## config.mk

```make
export PLATFORM = asap7
export DESIGN_NAME = fetch_sequencer
export DESIGN_NICKNAME = d
export VERILOG_FILES = /design/src/rtl/fetch_sequencer.sv
export SDC_FILE = /design/constraint.sdc
export NUM_CORES = 1
export LEC_CHECK = 0
export BUFFER_PORTS_ARGS = -buffer_cell BUFx3_ASAP7_75t_R
export CORE_MARGIN = 2
export CORE_UTILIZATION = 55
export CORNER = TC
export CTS_BUF_LIST = BUFx8_ASAP7_75t_R
export CTS_CLUSTER_SIZE = 30
export DETAILED_ROUTE_END_ITERATION = 16
export GPL_TIMING_DRIVEN = 0
export PLACE_DENSITY = 0.84
export SYNTH_ARGS = -nofsm -noshare
export SYNTH_HDL_FRONTEND = slang
export SYNTH_SLANG_ARGS = --single-unit
```

## constraint.sdc

```tcl
# times in ps, capacitances in fF
create_clock -name clk -period 840 [get_ports clk]
set_input_delay 126 -clock clk [delete_from_list [all_inputs] [get_ports clk]]
set_output_delay 126 -clock clk [all_outputs]
set_load 3 [all_outputs]
```

## src/rtl/fetch_sequencer.sv

```systemverilog
// fetch_sequencer: single-outstanding instruction fetch FSM with redirect squashing.
module fetch_sequencer #(
  parameter logic [31:0] RESET_PC = 32'h0000_0000
) (
  input  logic        clk,
  input  logic        rst_n,
  input  logic        stall,
  input  logic        redirect_valid,
  input  logic [31:0] redirect_pc,
  output logic        imem_req,
  output logic [31:0] imem_addr,
  input  logic        imem_ready,
  input  logic        imem_rvalid,
  input  logic [31:0] imem_rdata,
  output logic        instr_valid,
  output logic [31:0] instr,
  output logic [31:0] instr_pc,
  input  logic        instr_ready,
  output logic [31:0] pc_out,
  output logic        misalign,
  output logic [7:0]  squash_count
);
  typedef enum logic [2:0] {BOOT, REQ, WAIT, HOLD, DRAIN} state_t;
  state_t state, state_nxt;
  logic accept, capture, squash;
  assign accept    = imem_req & imem_ready;
  assign capture   = (state == WAIT) & imem_rvalid & ~redirect_valid;
  assign squash    = redirect_valid & (((state == REQ) & accept) | (state == WAIT) | (state == HOLD));
  assign imem_addr = pc_out;
  always_ff @(posedge clk or negedge rst_n)
    if (!rst_n) state <= BOOT;
    else        state <= state_nxt;
  always_comb begin
    state_nxt = state;
    unique case (state)
      BOOT:  state_nxt = REQ;
      REQ:   state_nxt = accept ? (redirect_valid ? DRAIN : WAIT) : REQ;
      WAIT:  state_nxt = redirect_valid ? (imem_rvalid ? REQ : DRAIN) : (imem_rvalid ? HOLD : WAIT);
      HOLD:  state_nxt = (redirect_valid | instr_ready) ? REQ : HOLD;
      DRAIN: state_nxt = imem_rvalid ? REQ : DRAIN;
      default: state_nxt = BOOT;
    endcase
  end
  always_comb imem_req = (state == REQ) & ~stall;
  // instr_valid is only ever set on the way into HOLD, so clearing on ready/redirect suffices
  always_ff @(posedge clk or negedge rst_n)
    if (!rst_n) begin
      pc_out       <= RESET_PC;
      instr_valid  <= 1'b0;
      instr        <= '0;
      instr_pc     <= '0;
      misalign     <= 1'b0;
      squash_count <= '0;
    end else begin
      misalign    <= redirect_valid & |redirect_pc[1:0];
      instr_valid <= capture | (instr_valid & ~(instr_ready | redirect_valid));
      if (redirect_valid) pc_out <= {redirect_pc[31:2], 2'b00};
      else if (capture)   pc_out <= pc_out + 32'd4;
      if (capture) begin
        instr    <= imem_rdata;
        instr_pc <= pc_out;
      end
      if (squash && squash_count != 8'hFF) squash_count <= squash_count + 8'd1;
    end
endmodule

```

==> results of run 1 <==
==> worst reg2reg max path: cells and delay by family, from the launching register on <==
kind,cells,stage delay (ps)
flops,1,78
xor+xnor,1,16
simple gates,3,179
buf+inv,1,31
compound gates,1,23
==> registers in the layout, indices dropped and copies added (netlist names) <==
| signal | cells |
|---|---|
| misalign | 1 |
| instr_valid | 1 |
| squash_count | 8 |
| imem_addr | 30 |
| instr_pc | 30 |
| state | 3 |
| instr | 32 |
==> cells in the mapped netlist (3+ instances only) <==
cell type / number / share of area
OR4x1_ASAP7_75t_R: 19 / 0.024
OR3x1_ASAP7_75t_R: 49 / 0.054
NAND2x1_ASAP7_75t_R: 6 / 0.0066
AND3x1_ASAP7_75t_R: 4 / 0.0044
OAI21x1_ASAP7_75t_R: 9 / 0.013
OA21x2_ASAP7_75t_R: 39 / 0.050
XNOR2x1_ASAP7_75t_R: 6 / 0.013
OA211x2_ASAP7_75t_R: 3 / 0.0044
AND2x2_ASAP7_75t_R: 56 / 0.062
INVx1_ASAP7_75t_R: 108 / 0.059
OR2x2_ASAP7_75t_R: 7 / 0.0077
BUFx2_ASAP7_75t_R: 63 / 0.058
AO21x1_ASAP7_75t_R: 62 / 0.068
DFFASRHQNx1_ASAP7_75t_R: 105 / 0.50
NOR2x1_ASAP7_75t_R: 6 / 0.0066
XNOR2x2_ASAP7_75t_R: 17 / 0.034
OR5x1_ASAP7_75t_R: 8 / 0.012
==> worst paths after layout <==
path | startpoint | end | slack [ps] | depth (start not counted)
hold reg to reg | squash_count[7] | squash_count[7] | 63 | 1
max in group asynchronous | rst_n | imem_addr[10] | 660 | 2
hold / removal | squash_count[7] | squash_count[7] | 63 | 1
setup / recovery | state[0] | imem_req | 484 | 3
setup reg to reg | imem_addr[9] | imem_addr[26] | 494 | 6
min in group asynchronous | rst_n | instr[3] | 82 | 1
==> cells in the final DEF, fill, tap and decap left out, drive strengths merged <==
| cell type | synthesis | final |
|---|---|---|
| AO21 | 63 | 63 |
| INV | 108 | 113 |
| OAI21 | 9 | 9 |
| NAND2 | 6 | 6 |
| AND4 | 2 | 2 |
| OR3 | 49 | 49 |
| AO22 | 1 | 1 |
| OR5 | 8 | 8 |
| OR4 | 19 | 19 |
| OA21 | 39 | 39 |
| AND2 | 56 | 56 |
| AOI21 | 2 | 2 |
| XNOR2 | 23 | 23 |
| NOR2 | 6 | 6 |
| AO31 | 1 | 1 |
| NOR3 | 1 | 1 |
| TIEHI | 1 | 105 |
| BUF | 64 | 280 |
| OR2 | 7 | 7 |
| AOI211 | 2 | 2 |
| AND5 | 1 | 1 |
| DFFASRHQN | 105 | 105 |
| TIELO | 1 | 6 |
| AND3 | 4 | 4 |
| OA211 | 3 | 3 |
==> metrics by stage <==
step	hold WS [ps]	total power [µW]	std cells	util
after floorplan	59.0	348	690	-
after global placement	61.2	445	979	0.755
after detailed placement	63.2	449	981	0.760
after CTS	62.8	541	997	0.776
after global routing	66.0	556	997	0.776
final	63.2	538	997	0.776
==> where the power goes <==
group	leakage (µW)	internal, µW	switching, µW	total [µW]
logic	0.0660	118	124	242
registers	0.0169	182	19.6	202
clock network	0.00286	46.0	47.4	93.4
==> kinds of logic after synthesis <==
group / Yosys count
AND/OR/NAND/NOR: 159
flip-flops: 105
AO/OA/AOI/OAI: 120
buffers and inverters: 172
XOR/XNOR: 23
other: 2
==> per-layer routing <==
layer,share of wire,up-vias,GRT usage
M1,-,2353,-
M2,0.33,3346,0.207
M3,0.43,587,0.176
M4,0.16,127,0.0526
M5,0.077,0,0.0503
M6,0,0,0
M7,0,-,0
==> final cells by class <==
type / instances / area [µm²]
flip-flops and latches: 105 / 39.8
fillers: 714 / 31.0
multi-input cells: 302 / 30.2
repair buffers: 205 / 18.5
tie cells: 111 / 4.86
plain buffers: 64 / 4.74
inverters: 108 / 4.72
well taps: 86 / 2.51
clock buffers: 11 / 1.92
clock inverters: 5 / 0.277
==> impl_metrics.toml, run 1 <==
[run_status]
run_status = "finished clean"

[clock_network]
clock_sink_count = 105
clock_path_buffers = 2
root_cell_of_the_clock_tree = "BUFx8_ASAP7_75t_R"
tritoncts = "built"
postCtsSetupBuffers = 0
cts_repair_resize_count = 0
clk_pin_slew_ps = 19
cts_buffers = 9
clk_latency_ps = 56
cts_max_level = 3
ctsHoldBuffers = 0

[critical_path]
crit_path_largest_cell_delay_ps = 75
critical_path.startpoint_type = "flip-flop"
cells_along_the_critical_path = "INVx1 > AND4x1 > BUFx3"
cpMaxStageDelayCell = "DFFASRHQNx1_ASAP7_75t_R"
end_kind = "output port"
critical_path.top_delay_family = "flip-flops"
cp_max_fo = 5
endpoint_required_time_on_the_critical_path_ps = 714
critical_path.n_buffers_inverters = 2
worst_ep_arrival_time_ps = 230
timing.setup.critical_path_class = "reg2out"

[synthesis]
synth_seq_area_share = 0.500
synth.avg_cell_area_um2 = 0.137
synth_compound_area_frac = 0.149
synth_warnings = 1
yosys.area_share.xor_xnor = 0.0475
combinational_family_with_the_most_area_after_synthesis = "simple AND/OR/NAND/NOR gates"
ys_seq_elements = 105
synth_fa_ha_area_frac = 0
async_reset_ff_frac = 1.00
synth_flop_cell = "DFFASRHQNx1_ASAP7_75t_R"
synth_cell_type_count = 28
post_synth_inst_count = 581
synthesis.area_um2 = 79.5
synth-simple-area-share = 0.183

[final_layout]
finish.instance_area_um2 = 108
areaGrowthSynthToFinish_pct = 35.2
finalNetCount = 977
layout-drive-gt1-share = 0.446
diodes = 0

[placement]
detailedPlace.worstSlack_ps = 475
io_buffers = 203
place.gp.congestion = 0.592
dpl.hpwl_um = 1700
postPlaceCellArea_um2 = 105

[timing]
tightest_slew_ps = 126
slew_headroom = 0.605
achievable-frequency_mhz = 2810
finalHoldViolCount = 0
final_max_slew_viol_count = 0
setup_slack_ps = 484
worst_clock_skew_ps = 3.75
setup_viol = 0
fin_crit_sh = 0.424
fin_tns_setup_ps = 0
unrepaired_setup_endpoints_after_global_routing = "no"
final_critical_period_ps = 356

[routing]
drt-pass1-iter-count = 4
postRouteAntennaNets = 0
route.m4.wl_um = 340
drt_iter0_markers = 173
drt_via_density = 6.43
wl_per_cell_um = 2.10
detailroute.via_count = 6413
finalWirelength_um = 2090
drt_drc_violations_left = 0
dr_wl_m3_um = 906
m2_length_um = 680

[die]
floorplan.initialDensity = 0.574
die-area_um2 = 257
num_io_pins = 210
rows = 43
die_height_um = 16.0
die_w_um = 16.0
core_um2 = 139

[global_routing]
all_layer_global_routing_usage = 0.0978
grt_pass1_vias = 5956
grt_pass1_wl_um = 3240
grt_max_degree = 47
globalRoute.totalOverflow = 0

[pwr]
power.density_cell_area_mw_per_mm2 = 5000
static-leakage-power_uw = 0.0858
worst_case_vdd_ir_drop_v = 0.00213

[worst_hold_path]
worst_min_delay_path_category = "reg2reg"

[flow_run]
cap_viol_max_count = 0
(Power assumes the default switching activity.)
==> inputs of run 2 (changes only) <==
- CORE_UTILIZATION: 55 -> 53
- PLACE_DENSITY: 0.84 -> 0.81
- clock period: 840 -> 340 ps (I/O delays scaled with it)
==> impl_metrics.toml, run 2 (synthesis gave the netlist of run 1 again) <==
[die]
die_w_um = 16.3
die-area_um2 = 264
die_height_um = 16.3
rows = 44
num_io_pins = 210
floorplan.initialDensity = 0.551
core_um2 = 144

[timing]
achievable-frequency_mhz = 2950
hold_ws_ps = 1.53
unrepaired_setup_endpoints_after_global_routing = "no"
finalHoldViolCount = 0
worst_clock_skew_ps = 3.62
slew_headroom = 0.659
setup_viol = 0
fin_crit_sh = 0.996
final_max_slew_viol_count = 0
final_critical_period_ps = 339
fin_tns_setup_ps = 0
tightest_slew_ps = 109
setup_slack_ps = 1.31

[routing]
drt_drc_violations_left = 0
dr_wl_m3_um = 923
postRouteAntennaNets = 0
drt_via_density = 6.37
m2_length_um = 696
drt_iter0_markers = 179
finalWirelength_um = 2110
wl_per_cell_um = 2.11
route.m4.wl_um = 326
drt-pass1-iter-count = 3
detailroute.via_count = 6367

[critical_path]
crit_path_most_repeated_cell = "OR4x1_ASAP7_75t_R"
r2r_slack_ps = 1
worst_ep_arrival_time_ps = 377
cpMaxStageDelayCell = "DFFASRHQNx1_ASAP7_75t_R"
timing.setup.critical_path_class = "reg2reg"
end_kind = "flip-flop"
critical_path.startpoint_type = "flip-flop"
crit_path_largest_cell_delay_ps = 77
cells_along_the_critical_path = "OR5x1 > OR4x1 > BUFx6f > OR4x1 > XNOR2x1 > AO21x2"
reg2reg_depth = 6
cp_max_fo = 10
regToRegEndpoint = "imem_addr[26]"
endpoint_required_time_on_the_critical_path_ps = 378
worst_r2r_startpoint = "imem_addr[8]"

[clock_network]
clock_path_buffers = 2
cts_max_level = 3
clk_latency_ps = 56
clock_sink_count = 105
root_cell_of_the_clock_tree = "BUFx8_ASAP7_75t_R"
clk_pin_slew_ps = 20
tritoncts = "built"
cts_buffers = 9
ctsHoldBuffers = 0

[pwr]
power_report.internal_total_uw = 849
worst_case_vdd_ir_drop_v = 0.00363
power_spent_charging_and_discharging_nets_uw = 478
p_comb_frac = 0.452
p_clk_frac = 0.172
static-leakage-power_uw = 0.0858
fin_total_pwr_uw = 1330
sw_frac = 0.360
share_seq_of_total_power = 0.376
power.density_cell_area_mw_per_mm2 = 12300

[final_layout]
finalNetCount = 978
most_common_cell_after_layout_fill_and_taps_aside = "BUFx3_ASAP7_75t_R"
final_cell_mix = "BUFx3_ASAP7_75t_R, INVx1_ASAP7_75t_R, DFFASRHQNx1_ASAP7_75t_R, TIEHIx1_ASAP7_75t_R, BUFx2_ASAP7_75t_R"
areaGrowthSynthToFinish_pct = 35.3
fin_cells = 1000
regMostFlops = "instr"
largest_register_ff_count = 32
fillCellCount = 756
diodes = 0
layout-drive-gt1-share = 0.448

[flow_run]
cap_viol_max_count = 0

[global_routing]
grt_pass1_wl_um = 3240
all_layer_global_routing_usage = 0.0959
grt_max_degree = 40
globalRoute.totalOverflow = 0
grt_pass1_vias = 5981

[placement]
post-place-cells = 983
place.gp.congestion = 0.612
io_buffers = 203
dpl.hpwl_um = 1720
detailedPlace.worstSlack_ps = 8.55

[worst_hold_path]
worst_min_delay_path_category = "in2async"

[run_status]
run_status = "finished clean"
==> run 2: changes by cell type in the layout (fill, tap and decap cells not counted) <==
| cell | before | now |
|---|---|---|
| INVx1_ASAP7_75t_R | 111 | 109 |
| BUFx3_ASAP7_75t_R | 203 | 204 |
| BUFx8_ASAP7_75t_R | 11 | 10 |
| INVx2_ASAP7_75t_R | 1 | 2 |
| INVx3_ASAP7_75t_R | 0 | 1 |
| INVx4_ASAP7_75t_R | 1 | 2 |
==> run 2: cell type report <==
class | count | area, µm² | area share
plain buffers | 64 | 4.74 | 0.0440
well taps | 88 | 2.57 | 0.0238
tie cells | 111 | 4.86 | 0.0451
clock buffers | 10 | 1.75 | 0.0163
clock inverters | 6 | 0.408 | 0.00379
repair buffers | 206 | 18.6 | 0.173
multi-input cells | 302 | 30.2 | 0.280
flip-flops and latches | 105 | 39.8 | 0.370
inverters | 108 | 4.72 | 0.0439
==> run 2: worst max-delay path: cells and delay by family (launching register included) <==
family | cells | cell delay, ps
compound gates | 1 | 23
buf+inv | 1 | 29
xor+xnor | 1 | 15
simple gates | 3 | 173
flops | 1 | 77
==> run 2: per-stage QoR <==
step | utilization | instance area, µm²
finish | 0.746 | 108
global route | 0.746 | 108
CTS | 0.745 | 108
detailed placement | 0.730 | 105
global placement | 0.725 | 105
floorplan | - | 84.3
==> run 2: worst max-delay path by stage <==
stage,slack [ps],end,from
finish,1,imem_addr[26],imem_addr[8]
global route,1,imem_addr[26],imem_addr[8]
CTS,5,imem_addr[26],imem_addr[9]
detailed placement,9,imem_addr[26],imem_addr[9]
global placement,8,imem_addr[26],imem_addr[9]
floorplan,27,imem_addr[26],imem_addr[9]
==> run 2: power by group through the flow <==
| stage | clock [µW] | combinational (µW) | sequential (µW) |
|---|---|---|---|
| 6_report | 228 | 600 | 499 |
| 5_1_grt | 243 | 627 | 504 |
| 4_1_cts | 231 | 605 | 500 |
| 3_5_place_dp | 0 | 602 | 508 |
| 3_3_place_gp | 0 | 594 | 506 |
| 2_1_floorplan | 0 | 359 | 500 |
==> run 2: per-layer routing <==
metal	part of all wire	track usage
M2	0.33	0.206
M3	0.44	0.174
M4	0.15	0.0478
M5	0.076	0.0481
M6	0	0
M7	0	0
==> run 2: repair_timing <==
action / 4_1_cts / 5_1_grt
setup buffers: 0 / 1
endpoints found under the setup margin: 0 / 1
gates resized for setup: 0 / 0
==> inputs of run 3 (changes only) <==
- HOLD_SLACK_MARGIN: not set -> 2.0
==> impl_metrics.toml, run 3 (synthesis gave the netlist of run 1 again) <==
[run_status]
run_status = "finished clean"

[timing]
final_critical_period_ps = 337
unrepaired_setup_endpoints_after_global_routing = "no"
achievable-frequency_mhz = 2970
fin_crit_sh = 0.992
finalHoldViolCount = 0
slew_headroom = 0.662
tightest_slew_ps = 108
final_max_slew_viol_count = 0
fin_tns_setup_ps = 0
worst_clock_skew_ps = 3.87
setup_viol = 0

[critical_path]
cp_max_fo = 10
end_kind = "flip-flop"
endpoint_required_time_on_the_critical_path_ps = 378
critical_path.startpoint_type = "flip-flop"
timing.setup.critical_path_class = "reg2reg"
reg2reg_depth = 6
worst_ep_arrival_time_ps = 375

[routing]
detailroute.via_count = 6424
postRouteAntennaNets = 0
drt_via_density = 6.42
finalWirelength_um = 2110
drt_drc_violations_left = 0
wl_per_cell_um = 2.10
drt-pass1-iter-count = 4
drt_iter0_markers = 135

[global_routing]
grt_pass1_wl_um = 3240
grt_max_degree = 40
globalRoute.totalOverflow = 0
grt_pass1_vias = 5981
all_layer_global_routing_usage = 0.0959

[die]
die-area_um2 = 264
die_height_um = 16.3
die_w_um = 16.3
core_um2 = 144
rows = 44
num_io_pins = 210
floorplan.initialDensity = 0.551

[pwr]
power.density_cell_area_mw_per_mm2 = 12300
fin_total_pwr_uw = 1330
worst_case_vdd_ir_drop_v = 0.00362
static-leakage-power_uw = 0.0859

[placement]
io_buffers = 203
place.gp.congestion = 0.612
dpl.hpwl_um = 1720

[clock_network]
clock_path_buffers = 2
root_cell_of_the_clock_tree = "BUFx8_ASAP7_75t_R"
cts_max_level = 3
tritoncts = "built"
clk_pin_slew_ps = 19
clock_sink_count = 105
cts_repair_resize_count = 0
cts_buffers = 9
clk_latency_ps = 56

[flow_run]
cap_viol_max_count = 0

[final_layout]
largest_register_ff_count = 32
areaGrowthSynthToFinish_pct = 35.4
layout-drive-gt1-share = 0.449
finalNetCount = 979
most_common_cell_after_layout_fill_and_taps_aside = "BUFx3_ASAP7_75t_R"
final_cell_mix = "BUFx3_ASAP7_75t_R, INVx1_ASAP7_75t_R, DFFASRHQNx1_ASAP7_75t_R, TIEHIx1_ASAP7_75t_R, BUFx2_ASAP7_75t_R"
fillCellCount = 758
diodes = 0
regMostFlops = "instr"

[worst_hold_path]
whs_path_cells = 2
worst_min_delay_path_category = "in2reg"
-- run 3: cell types whose count changed in the layout (fill, tap and decap cells not counted) --
cell and delta:
BUFx2_ASAP7_75t_R +1
-- run 3: cell type report --
| class | count | area, µm² | area share |
|---|---|---|---|
| clock inverters | 6 | 0.408 | 0.00379 |
| tie cells | 111 | 4.86 | 0.0451 |
| plain buffers | 64 | 4.74 | 0.0440 |
| clock buffers | 10 | 1.75 | 0.0162 |
| flip-flops and latches | 105 | 39.8 | 0.370 |
| well taps | 88 | 2.57 | 0.0238 |
| multi-input cells | 302 | 30.2 | 0.280 |
| inverters | 108 | 4.72 | 0.0439 |
| repair buffers | 207 | 18.7 | 0.173 |
-- run 3: power by group --
group / switching (µW) / internal [µW]
sequential: 48.4 / 451
combinational: 307 / 293
clock: 122 / 106
-- run 3: repair_timing --
action | in CTS | in global routing
hold endpoints to repair | 0 | 2
hold buffers | 0 | 1
setup buffers | 0 | 1
setup endpoints to repair | 0 | 1
-- run 3: worst max-delay path: stages, from the launching register on --
cell                     delay (ps)
DFFASRHQNx1_ASAP7_75t_R          77
OR5x1_ASAP7_75t_R                68
OR4x1_ASAP7_75t_R                57
BUFx6f_ASAP7_75t_R               29
OR4x1_ASAP7_75t_R                46
XNOR2x1_ASAP7_75t_R              15
AO21x2_ASAP7_75t_R               23
-- run 3: routing by layer --
layer / vias to the layer above / routed length (µm) / track usage
M2: 3384 / 692 / 0.206
M3: 544 / 921 / 0.174
M4: 135 / 327 / 0.0478
M1: 2357 / - / -
M5: 4 / 161 / 0.0481
M7: - / 0 / 0
M6: 0 / 3 / 0
-- run 3: worst paths after layout --
kind / from / end / slack (ps)
min in group asynchronous: rst_n / instr[2] / 18
worst min-delay path: redirect_pc[8] / imem_addr[8] / 12
max in group asynchronous: rst_n / instr_pc[9] / 201
worst min register to register: squash_count[7] / squash_count[7] / 61
worst max register to register: imem_addr[8] / imem_addr[26] / 3
worst max-delay path: imem_addr[8] / imem_addr[26] / 3
-- run 3: through the flow --
| stage | area, µm² | hold slack [ps] | setup slack, ps | util | cells |
|---|---|---|---|---|---|
| after floorplan | 84.3 | 29.8 | 26.7 | - | 690 |
| after global placement | 105 | 61.3 | 8.08 | 0.725 | 981 |
| after detailed placement | 105 | 62.4 | 8.55 | 0.730 | 983 |
| after CTS | 108 | 3.41 | 5.17 | 0.745 | 999 |
| after global routing | 108 | 8.35 | 1.40 | 0.746 | 1001 |
| final | 108 | 11.6 | 2.78 | 0.746 | 1001 |
